**src/rtl/serial_adder.sv**
```systemverilog
// Bit-serial adder/subtractor: one full-adder cell reused over WIDTH cycles, LSB first,
// with a start/busy/done handshake and registered sum, carry-out and signed overflow.
module serial_adder #(
  parameter int WIDTH = 8
) (
  input  logic             clk,
  input  logic             reset,
  input  logic             start,
  input  logic             sub,
  input  logic [WIDTH-1:0] a,
  input  logic [WIDTH-1:0] b,
  input  logic             cin,
  output logic [WIDTH-1:0] s,
  output logic             cout,
  output logic             ovf,
  output logic             busy,
  output logic             done
);

  localparam int CNT_W = $clog2(WIDTH + 1);

  typedef enum logic [1:0] {IDLE, RUN, DONE} state_t;

  state_t           state;
  state_t           state_nxt;
  logic [WIDTH-1:0] sa;
  logic [WIDTH-1:0] sb;
  logic [WIDTH-1:0] sr;
  logic             c;
  logic [CNT_W-1:0] cnt;
  logic             accept;
  logic             last;
  logic             sum_bit;
  logic             carry_nxt;

  function automatic logic fa_sum(input logic x, input logic y, input logic ci);
    return x ^ y ^ ci;
  endfunction

  function automatic logic fa_carry(input logic x, input logic y, input logic ci);
    return (x & y) | (x & ci) | (y & ci);
  endfunction

  assign sum_bit   = fa_sum(sa[0], sb[0], c);
  assign carry_nxt = fa_carry(sa[0], sb[0], c);
  assign last      = (state == RUN) && (cnt == CNT_W'(WIDTH - 1));
  assign busy      = (state == RUN);
  assign done      = (state == DONE);

  always_ff @(posedge clk) begin
    if (reset) state <= IDLE;
    else       state <= state_nxt;
  end

  always_comb begin
    state_nxt = state;
    accept    = 1'b0;
    case (state)
      IDLE: begin
        if (start) begin
          state_nxt = RUN;
          accept    = 1'b1;
        end
      end
      RUN: begin
        if (last) state_nxt = DONE;
      end
      DONE: begin
        // A start in the completion cycle chains straight into the next operation.
        if (start) begin
          state_nxt = RUN;
          accept    = 1'b1;
        end else begin
          state_nxt = IDLE;
        end
      end
      default: state_nxt = IDLE;
    endcase
  end

  always_ff @(posedge clk) begin
    if (reset) begin
      sa   <= '0;
      sb   <= '0;
      sr   <= '0;
      c    <= 1'b0;
      cnt  <= '0;
      s    <= '0;
      cout <= 1'b0;
      ovf  <= 1'b0;
    end else if (accept) begin
      sa  <= a;
      sb  <= sub ? ~b : b;
      c   <= sub ? 1'b1 : cin;
      cnt <= '0;
    end else if (state == RUN) begin
      sa  <= sa >> 1;
      sb  <= sb >> 1;
      sr  <= {sum_bit, sr[WIDTH-1:1]};
      c   <= carry_nxt;
      cnt <= cnt + CNT_W'(1);
      // On the MSB step, c still holds the carry into the MSB.
      if (last) begin
        s    <= {sum_bit, sr[WIDTH-1:1]};
        cout <= carry_nxt;
        ovf  <= c ^ carry_nxt;
      end
    end
  end

endmodule

```
**config.mk**
```make
export PLATFORM = asap7
export DESIGN_NAME = serial_adder
export DESIGN_NICKNAME = d
export VERILOG_FILES = /design/src/rtl/serial_adder.sv
export SDC_FILE = /design/constraint.sdc
export NUM_CORES = 1
export LEC_CHECK = 0
export BUFFER_PORTS_ARGS = -buffer_cell BUFx2_ASAP7_75t_R
export CAP_MARGIN = 20
export CELL_PAD_IN_SITES_DETAIL_PLACEMENT = 0
export CELL_PAD_IN_SITES_GLOBAL_PLACEMENT = 1
export CORE_MARGIN = 1.2
export CORE_UTILIZATION = 40
export CORNER = TC
export DETAILED_ROUTE_END_ITERATION = 10
export GPL_TIMING_DRIVEN = 1
export MAX_ROUTING_LAYER = M5
export PLACE_DENSITY = 0.8
export SLEW_MARGIN = 20
export SYNTH_ARGS = -nofsm -noshare
export SYNTH_HDL_FRONTEND = slang
export SYNTH_SLANG_ARGS = --single-unit
```
**constraint.sdc**
```tcl
# times in ps, capacitances in fF
create_clock -name clk -period 440 [get_ports clk]
set_input_delay 88 -clock clk [delete_from_list [all_inputs] [get_ports clk]]
set_output_delay 88 -clock clk [all_outputs]
set_load 10 [all_outputs]
```
**asap7_excerpts/config.mk**
```make
# Some lines of asap7/config.mk
# The design's config.mk overrides what is set with ?=.
export DONT_USE_CELLS          = *x1p*_ASAP7* *xp*_ASAP7*
export DONT_USE_CELLS          += SDF* ICG*
export IO_PLACER_H             ?= M4
export IO_PLACER_V             ?= M5
export PLACE_DENSITY ?= 0.60
export MIN_ROUTING_LAYER       ?= M2
export MIN_CLK_ROUTING_LAYER   ?= M4
export MAX_ROUTING_LAYER       ?= M7
```
**asap7_excerpts/tech.lef**
```lef
# Some lines of asap7/lef/asap7_tech_1x_201209.lef
LAYER M1
  TYPE ROUTING ;
  DIRECTION VERTICAL ;
  PITCH 0.036 ;
  WIDTH 0.018 ;
END M1
LAYER M2
  TYPE ROUTING ;
  DIRECTION HORIZONTAL ;
  WIDTH 0.018 ;
  PITCH 0.045 0.036 ;
END M2
LAYER M3
  TYPE ROUTING ;
  DIRECTION VERTICAL ;
  PITCH 0.036 ;
  WIDTH 0.018 ;
END M3
LAYER M4
  TYPE ROUTING ;
  DIRECTION HORIZONTAL ;
  PITCH 0.048 ;
  WIDTH 0.024 ;
END M4
LAYER M5
  TYPE ROUTING ;
  DIRECTION VERTICAL ;
  PITCH 0.048 ;
  WIDTH 0.024 ;
END M5
LAYER M6
  TYPE ROUTING ;
  DIRECTION HORIZONTAL ;
  PITCH 0.064 ;
  WIDTH 0.032 ;
END M6
LAYER M7
  TYPE ROUTING ;
  DIRECTION VERTICAL ;
  PITCH 0.064 ;
  WIDTH 0.032 ;
  TYPE ROUTING ;
  DIRECTION VERTICAL ;
END M7
# Some lines of asap7/lef/asap7sc7p5t_28_R_1x_220121a.lef
SITE asap7sc7p5t
  CLASS CORE ;
  SIZE 0.054 BY 0.270 ;
END asap7sc7p5t
```
**asap7_excerpts/setRC.tcl**
```tcl
# Some lines of asap7/setRC.tcl
# kohm/um and fF/um, for estimates until the routed wires are extracted.
set_layer_rc -layer M2 -resistance 4.62311E-02 -capacitance 1.84542E-01
set_layer_rc -layer M3 -resistance 3.63251E-02 -capacitance 1.53955E-01
set_layer_rc -layer M4 -resistance 2.03083E-02 -capacitance 1.89434E-01
set_layer_rc -layer M5 -resistance 1.93005E-02 -capacitance 1.71593E-01
set_layer_rc -layer M6 -resistance 1.18619E-02 -capacitance 1.76146E-01
set_layer_rc -layer M7 -resistance 1.25311E-02 -capacitance 1.47030E-01
set_wire_rc -signal -resistance 3.23151E-02 -capacitance 1.73323E-01
set_wire_rc -clock -resistance 5.13971E-02 -capacitance 1.44549E-01
```
**asap7_excerpts/cells.lib**
```liberty
/* An excerpt, not the whole library; the values are those that the flow read. Cells: for some kinds
   of gate, the type with the most total area after synthesis of the first run. Some cells of the
   worst setup path after synthesis of the first run are included. Delay tables are given for some
   arcs of that path. Units and nominal conditions, the same in each file, are given once. Other
   cells, attributes and tables are omitted. */
/* asap7/lib/NLDM/asap7sc7p5t_AO_RVT_TT_nldm_211120.lib.gz */
library (asap7sc7p5t_AO_RVT_TT_nldm_211120) {
  delay_model : table_lookup;
  capacitive_load_unit (1,ff);
  leakage_power_unit : "1pW";
  time_unit : "1ps";
  voltage_unit : "1V";
  nom_temperature : 25;
  nom_voltage : 0.7;
  operating_conditions (PVT_0P7V_25C) {
    process : 1;
    temperature : 25;
    voltage : 0.7;
  }
  cell (AOI211x1_ASAP7_75t_R) {
    area : 0.17496;
    leakage_power () {
      value : 89.8689;
    }
    pin (Y) {
      direction : output;
      function : "(!A1 * !B * !C) + (!A2 * !B * !C)";
      max_capacitance : 46.08;
    }
    pin (A1) {
      direction : input;
      capacitance : 0.821352;
    }
    pin (A2) {
      direction : input;
      capacitance : 0.905058;
    }
    pin (B) {
      direction : input;
      capacitance : 0.880672;
    }
    pin (C) {
      direction : input;
      capacitance : 0.96419;
    }
  }
}
/* asap7/lib/NLDM/asap7sc7p5t_INVBUF_RVT_TT_nldm_220122.lib.gz */
library (asap7sc7p5t_INVBUF_RVT_TT_nldm_211120) {
  lu_table_template (delay_template_7x7_x1) {
    variable_1 : input_net_transition;
    variable_2 : total_output_net_capacitance;
  }
  cell (BUFx3_ASAP7_75t_R) {
    area : 0.08748;
    pin (Y) {
      direction : output;
      function : "A";
      max_capacitance : 92.16;
      timing () {
        related_pin : "A";
        timing_sense : positive_unate;
        timing_type : combinational;
        cell_fall (delay_template_7x7_x1) {
          index_1 ("5, 10, 20, 40, 80, 160, 320");
          index_2 ("1.44, 2.88, 5.76, 11.52, 23.04, 46.08, 92.16");
          values ( \
            "16.6395, 18.8667, 22.6254, 29.2754, 41.9648, 67.0208, 116.975", \
            "18.3329, 20.5664, 24.3236, 30.9962, 43.6936, 68.7655, 118.733", \
            "22.0225, 24.2364, 27.9728, 34.4761, 47.1618, 72.2073, 122.171", \
            "28.2286, 30.5576, 34.4179, 41.1153, 53.6814, 78.6843, 128.637", \
            "36.802, 39.3076, 43.3931, 50.3196, 63.009, 88.0221, 137.98", \
            "48.5232, 51.374, 55.7983, 62.9923, 75.8811, 100.929, 150.946", \
            "64.3952, 67.6884, 72.6856, 80.5673, 93.6845, 118.575, 168.232" \
          );
        }
      }
    }
    pin (A) {
      direction : input;
      capacitance : 0.62959;
    }
  }
  cell (INVx1_ASAP7_75t_R) {
    area : 0.04374;
    leakage_power () {
      value : 51.1588;
    }
    pin (Y) {
      direction : output;
      function : "!A";
      max_capacitance : 46.08;
    }
    pin (A) {
      direction : input;
      capacitance : 0.619928;
    }
  }
}
/* asap7/lib/NLDM/asap7sc7p5t_SEQ_RVT_TT_nldm_220123.lib */
library (asap7sc7p5t_SEQ_RVT_TT_nldm_220123) {
  lu_table_template (delay_template_7x7) {
    variable_1 : input_net_transition;
    variable_2 : total_output_net_capacitance;
  }
  cell (DFFHQNx1_ASAP7_75t_R) {
    area : 0.2916;
    leakage_power () {
      value : 229.737;
    }
    pin (QN) {
      direction : output;
      function : "IQN";
      max_capacitance : 46.08;
      timing () {
        related_pin : "CLK";
        timing_sense : non_unate;
        timing_type : rising_edge;
        cell_rise (delay_template_7x7) {
          index_1 ("5, 10, 20, 40, 80, 160, 320");
          index_2 ("0.72, 1.44, 2.88, 5.76, 11.52, 23.04, 46.08");
          values ( \
            "46.8856, 51.7585, 59.6949, 73.0025, 96.6372, 142.289, 233.065", \
            "48.6113, 53.4897, 61.4278, 74.7336, 98.3684, 144.016, 234.801", \
            "51.8696, 56.7494, 64.6866, 77.9935, 101.628, 147.28, 238.056", \
            "57.2704, 62.1524, 70.0953, 83.3979, 107.046, 152.682, 243.462", \
            "64.7174, 69.5804, 77.5282, 90.8352, 114.478, 160.117, 250.894", \
            "74.8327, 79.7006, 87.6505, 100.964, 124.6, 170.263, 261.046", \
            "88.0252, 92.9301, 100.866, 114.184, 137.832, 183.475, 274.383" \
          );
        }
      }
    }
    pin (CLK) {
      direction : input;
      capacitance : 0.474736;
    }
    pin (D) {
      direction : input;
      capacitance : 0.558822;
    }
    ff (IQN,IQNN) {
      clocked_on : "CLK";
      next_state : "!D";
    }
  }
}
/* asap7/lib/NLDM/asap7sc7p5t_SIMPLE_RVT_TT_nldm_211120.lib.gz */
library (asap7sc7p5t_SIMPLE_RVT_TT_nldm_211120) {
  lu_table_template (delay_template_7x7_x1) {
    variable_1 : input_net_transition;
    variable_2 : total_output_net_capacitance;
  }
  cell (NAND2x1_ASAP7_75t_R) {
    area : 0.08748;
    pin (Y) {
      direction : output;
      function : "(!A) + (!B)";
      max_capacitance : 46.08;
      timing () {
        related_pin : "B";
        timing_sense : negative_unate;
        timing_type : combinational;
        cell_rise (delay_template_7x7_x1) {
          index_1 ("5, 10, 20, 40, 80, 160, 320");
          index_2 ("0.72, 1.44, 2.88, 5.76, 11.52, 23.04, 46.08");
          values ( \
            "8.419, 11.4826, 17.3441, 28.825, 51.5979, 97.0323, 187.847", \
            "10.162, 13.1686, 19.0423, 30.5922, 53.3917, 98.8044, 189.635", \
            "13.3084, 16.7799, 22.6515, 34.1504, 57.0868, 102.469, 193.251", \
            "17.7759, 22.5123, 29.8862, 41.8162, 64.6018, 110.272, 200.694", \
            "24.1527, 30.6965, 40.686, 55.8825, 79.3889, 124.63, 215.237", \
            "33.4962, 42.2914, 56.0224, 77.1194, 108.249, 155.287, 246.146", \
            "47.5216, 58.9688, 78.0247, 106.629, 149.89, 212.137, 307.112" \
          );
        }
      }
    }
    pin (A) {
      direction : input;
      capacitance : 0.990183;
    }
    pin (B) {
      direction : input;
      capacitance : 0.990331;
    }
  }
}
```
# The excerpt's cells in the synthesized netlist of the first run
synth_cell_usage:
  columns: ["lib_cell", "count", "total_area_um2"]
  rows:
  - ["DFFHQNx1", 40, 11.664]
  - ["AOI211x1", 14, 2.449]
  - ["INVx1", 31, 1.356]
  - ["BUFx3", 2, 0.175]
  - ["NAND2x1", 2, 0.175]
  - ["other types (21)", 110, 12.480]
  - ["total", 199, 28.300]

# Cell delays on the worst setup path before layout of the first run
# Ideal clock, no wire load.
synth_launch:
  kind: "register to output"
  launch_clk_at_ps: 0.0
synth_arcs:
  columns: ["lib_cell", "arc", "edge_in_out", "in_slew_ps", "fanout", "load_fF", "arc_delay_ps"]
  rows:
  - ["DFFHQNx1", "CLK -> QN", "rise -> rise", 0.0, 3, 1.68, 51.4]
  - ["INVx1", "A -> Y", "rise -> fall", 26.9, 2, 1.16, 13.5]
  - ["BUFx3", "A -> Y", "fall -> fall", 14.5, 10, 6.09, 26.3]
  - ["NAND2x1", "B -> Y", "fall -> rise", 18.2, 10, 7.88, 42.0]
  - ["INVx1", "A -> Y", "rise -> fall", 76.4, 1, 10.00, 61.3]
synth_capture:
  arrival_time_ps: 194.4
  required_ps: 352.0
  slack_ps: 157.6

==> flow_summary.json, run 1 <==
{
  "status": "completed",
  "num_vias": 1879,
  "finalMaxSlewViolations": 0,
  "total_power_mw": 0.228,
  "drv_cap": 0,
  "postLayoutCoreUtil": 0.482,
  "syn_inst": 199,
  "clk_pin_slew_ps": 37,
  "place_ws_ps": 171,
  "max_slew_margin": 0.684,
  "rsz0062_at_grt": "no",
  "setup_slack_ps": 103,
  "grt_start_max_net_pins": 30,
  "crit_chain": "BUFx3, INVx1, AND2x2, BUFx2",
  "max_freq_ghz": 2.97,
  "synth_cell_types": 26,
  "setup_tns_ps": 0,
  "design_area_um2": 32.4,
  "grt_pass1_wl_um": 797,
  "critPathLaunchType": "flop",
  "grt_overflow_total": 0,
  "crit_cells": 4,
  "cts.repair.resized": 0,
  "max-vdd-ir-drop_mv": 1.48,
  "syn_area_um2": 28.3,
  "min_period_ps": 337,
  "n_fill_cell": 338,
  "final_cells": 288,
  "crit_arrival_ps": 249,
  "setup_viol": 0,
  "fin_nets": 249,
  "powerDensity_nw_per_um2": 7020,
  "slowest_stage": "DFFHQNx1",
  "worstRegToRegCells": 5,
  "dp_hpwl_um": 328,
  "synth.avg_cell_area_um2": 0.142,
  "final_common_cell": "DFFHQNx1",
  "crit_required_ps": 352,
  "m4WireLength_um": 46,
  "wl_per_cell_um": 1.67,
  "clock_path_buffers": 2,
  "synth_nets": 221,
  "synthArstFlopShare": 0,
  "postCtsSetupBuffers": 0,
  "tightest_slew_ps": 101,
  "drt_iter0_drc": 60,
  "multi_input_area_um2": 14.0,
  "grt_pass1_vias": 1827,
  "leakagePower_nw": 25.3,
  "cts_tree": "built",
  "die_area_um2": 117,
  "place_congestion": 0.572,
  "yosys_most_used_dff": "DFFHQNx1",
  "holdPathStages": 1,
  "rows": 30,
  "via_per_inst": 6.52,
  "crit_family": "buffers and inverters",
  "critPathMaxFanout": 29,
  "hold_violations": 0,
  "min_path_type": "flop to flop",
  "cts_buffers": 5,
  "ios": 33,
  "critPathKind": "flop to output port",
  "die_h_um": 10.8,
  "yosysSeqAreaShare": 0.412,
  "drtPass1Iterations": 4,
  "wirelength_um": 480,
  "fp.dieW_um": 10.8,
  "portBuffers": 32,
  "core_area_um2": 67.4,
  "grtUsageTotal": 0.0688,
  "cp-end-kind": "output port",
  "path_buf_inv": 3,
  "fin_crit_sh": 0.766,
  "cts-hold-fix-buffers": 0,
  "syn2layout_area_growth_pct": 14.6,
  "ys_ff_latch": 40,
  "dpl_cell_area_um2": 31.6,
  "drive_above_1_share": 0.364,
  "clk_latency_ps": 54,
  "slowest_delay_ps": 63,
  "place_inst": 280,
  "final_antenna_net_count": 0,
  "regArea_um2": 11.7,
  "clockRootBuffer": "BUFx2",
  "hold_ws_ps": 56.3,
  "routed-wl-m3_um": 208,
  "start_util": 0.420,
  "clock-skew-final_ps": 5.49,
  "drt-m2-wl_um": 203,
  "diodes": 0,
  "htree_levels": 2,
  "drc": 0,
  "layout_common_cells": "DFFHQNx1, BUFx2, INVx1",
  "clock_sinks": 40,
  "yosysWarnings": 1
}
sequential cells by signal, indices dropped and copies added (netlist names):
signal	flops
c	1
ovf	1
sr	7
s	8
cout	1
cnt	4
state	2
sb	8
sa	8
path summary, 6_finish.rpt:
path                                from  endpoint  slack (ps)
worst max-delay path            state[1]      done         103
worst min-delay path               sb[5]     sb[5]          56
worst max register to register  state[1]      s[7]         157
worst min register to register     sb[5]     sb[5]          56
report_power, final:
group	internal, mW	leakage (nW)	switching, mW
logic	0.0196	15.3	0.0198
clock network	0.0346	1.09	0.0346
registers	0.116	8.92	0.00346
kinds of logic after synthesis:
kind of cell | after synthesis | share of synthesized area
DFF | 40 | 0.412
adders and majority gates | 1 | 0.00721
AOI/OAI and AO/OA | 61 | 0.306
xor gates and xnor gates | 9 | 0.0510
and+or+nand+nor | 41 | 0.131
buffers and inverters | 47 | 0.0927
metal layers:
metal / share of wire / global-route usage / vias up
M1: - / - / 767
M2: 0.42 / 0.124 / 983
M3: 0.43 / 0.0945 / 107
M4: 0.096 / 0.0220 / 22
M5: 0.046 / 0.0191 / 0
M6: 0 / - / 0
M7: 0 / - / -
synth_stat cells, types with 6 or more instances:
cell / count / area, um^2
OA211x2: 7 / 0.816
AOI221x1: 8 / 1.63
DFFHQNx1: 40 / 11.7
AND3x1: 12 / 1.05
INVx1: 31 / 1.36
XNOR2x2: 8 / 1.28
AND2x2: 11 / 0.962
AOI211x1: 14 / 2.45
AO32x1: 15 / 1.75
AO21x1: 8 / 0.700
BUFx2: 13 / 0.948
OA21x2: 6 / 0.612
OR3x1: 7 / 0.612
layout make-up:
| type | instances | area share |
|---|---|---|
| clock buffers | 8 | 0.0274 |
| well taps | 60 | 0.0539 |
| repair buffers | 37 | 0.0854 |
| flip-flops and latches | 40 | 0.360 |
| multi-input cells | 112 | 0.432 |
| inverters | 31 | 0.0418 |
Note: power is estimated with default switching activity, not from simulation.
==> run 2: changes to the inputs <==
Clock period 440 ps to 350 ps, I/O delays scaled along.
==> run 2 against run 1 <==
  * Worst setup slack got worse by 65 ps
  * Critical endpoint is now busy
  * Via count fell by 2.1%
  * Non-clock buffer count rose by 1
  * First-iteration DRC count fell by 8.3%
  * Register-to-register slack got worse by 60 ps
  * Design area fell by 0.45%
==> flow_summary.json, run 2 (same netlist as run 1, synthesis figures left out) <==
{
  "rows": 30,
  "finalMaxSlewViolations": 0,
  "start_util": 0.420,
  "grt_overflow_total": 0,
  "crit_chain": "NAND2x1, INVx1, BUFx2",
  "portBuffers": 32,
  "reg_top3": "s: 8 flops, sa: 8 flops, sb: 8 flops",
  "slowest_stage": "DFFHQNx1",
  "r2r_end": "s[2]",
  "hold_violations": 0,
  "fin_nets": 250,
  "crit_cells": 3,
  "path_buf_inv": 2,
  "core_area_um2": 67.4,
  "via_per_inst": 6.37,
  "final_common_cell": "DFFHQNx1",
  "hp-start": "a[3]",
  "reg2reg_slack_ps": 97,
  "min_period_ps": 312,
  "grtUsagem2": 0.133,
  "grt_start_max_net_pins": 29,
  "drc": 0,
  "crit_arrival_ps": 242,
  "ios": 33,
  "clk_latency_ps": 55,
  "n_fill_cell": 350,
  "min_path_type": "input pin to flop",
  "grt_pass1_wl_um": 809,
  "critPathMaxFanout": 10,
  "cp-end-kind": "output port",
  "layout_common_cells": "DFFHQNx1, BUFx2, INVx1",
  "r2r-start": "state[1]",
  "die_area_um2": 117,
  "worstRegToRegCells": 4,
  "rsz0062_at_grt": "no",
  "drv_cap": 0,
  "powerDensity_nw_per_um2": 8330,
  "holdPathStages": 3,
  "grtUsageTotal": 0.0701,
  "place_congestion": 0.565,
  "num_vias": 1840,
  "drt_iter0_drc": 55,
  "wirelength_um": 494,
  "drive_above_1_share": 0.367,
  "fin_crit_sh": 0.891,
  "clockRootBuffer": "BUFx2",
  "crit_required_ps": 280,
  "postCtsSetupBuffers": 0,
  "slowest_delay_ps": 70,
  "design_area_um2": 32.3,
  "regArea_um2": 11.7,
  "critPathLaunchType": "flop",
  "clock_sinks": 40,
  "holdPathEnd": "sa[3]",
  "wl_per_cell_um": 1.71,
  "fp.dieW_um": 10.8,
  "setup_tns_ps": 0,
  "cts.repair.resized": 0,
  "drtPass1Iterations": 3,
  "syn2layout_area_growth_pct": 14.1,
  "dpl_cell_area_um2": 31.6,
  "grt_pass1_vias": 1821,
  "top_usage_layer": "M2",
  "multi_input_area_um2": 14.0,
  "clock-skew-final_ps": 5.94,
  "htree_levels": 2,
  "use_m3": 0.0953,
  "cts-hold-fix-buffers": 0,
  "max-vdd-ir-drop_mv": 1.80,
  "max_freq_ghz": 3.21,
  "diodes": 0,
  "cts_tree": "built",
  "tightest_slew_ps": 100,
  "max_slew_margin": 0.687,
  "setup_viol": 0,
  "cts_buffers": 5,
  "critPathKind": "flop to output port",
  "use_m4": 0.0195,
  "final_antenna_net_count": 0,
  "status": "completed",
  "clk_pin_slew_ps": 40,
  "leakagePower_nw": 25.1,
  "die_h_um": 10.8,
  "crit_family": "flip-flops",
  "clock_path_buffers": 2,
  "dp_hpwl_um": 346
}
run 2: cell types whose count changed in the layout (fill, tap and decap cells not counted), sizes merged:
cell and delta:
INV +2, BUF -1
run 2: per-stage QoR:
| stage | hold slack (ps) | cells | setup slack, ps | utilization | power [mW] |
|---|---|---|---|---|---|
| global placement | 57.5 | 281 | 107 | 0.470 | 0.205 |
| global route | 42.8 | 289 | 25.3 | 0.479 | 0.278 |
| CTS | 45.6 | 289 | 36.3 | 0.479 | 0.271 |
| floorplan | 55.6 | 199 | 85.6 | - | 0.198 |
| detailed placement | 57.4 | 281 | 106 | 0.470 | 0.206 |
| finish | 47.5 | 289 | 38.3 | 0.479 | 0.269 |
run 2: cell type report:
| class | count | area share |
|---|---|---|
| clock buffers | 6 | 0.0149 |
| clock inverters | 2 | 0.00542 |
| inverters | 31 | 0.0420 |
| multi-input cells | 112 | 0.434 |
| flip-flops and latches | 40 | 0.361 |
| well taps | 60 | 0.0542 |
| repair buffers | 38 | 0.0885 |
run 2: power breakdown:
part | total, mW | switching (mW) | internal (mW) | leakage, nW
Clock | 0.0693 | 0.0466 | 0.0228 | 0.682
Sequential | 0.150 | 0.00447 | 0.146 | 8.92
Combinational | 0.0496 | 0.0249 | 0.0247 | 15.5
Total | 0.269 | 0.0759 | 0.193 | 25.1
run 2: metal layers:
metal,up-vias,wire length [um],part of all wire
M1,769,-,-
M2,980,233,0.47
M3,72,215,0.44
M4,19,28,0.057
M5,0,17,0.034
M6,0,0,0
M7,-,0,0
run 2: tightest hold or removal path, delay by kind of cell:
family | cells | cell delay, ps
and+or+nand+nor | 1 | 18
buffers and inverters | 1 | 15
AOI/OAI and AO/OA | 1 | 18
run 2: how the worst max path moves through the flow:
stage	slack (ps)	startpoint	endpoint
finish	38	state[1]	busy
global route	25	state[1]	busy
global placement	107	state[1]	busy
floorplan	86	state[0]	busy
CTS	36	state[1]	busy
detailed placement	106	state[1]	busy
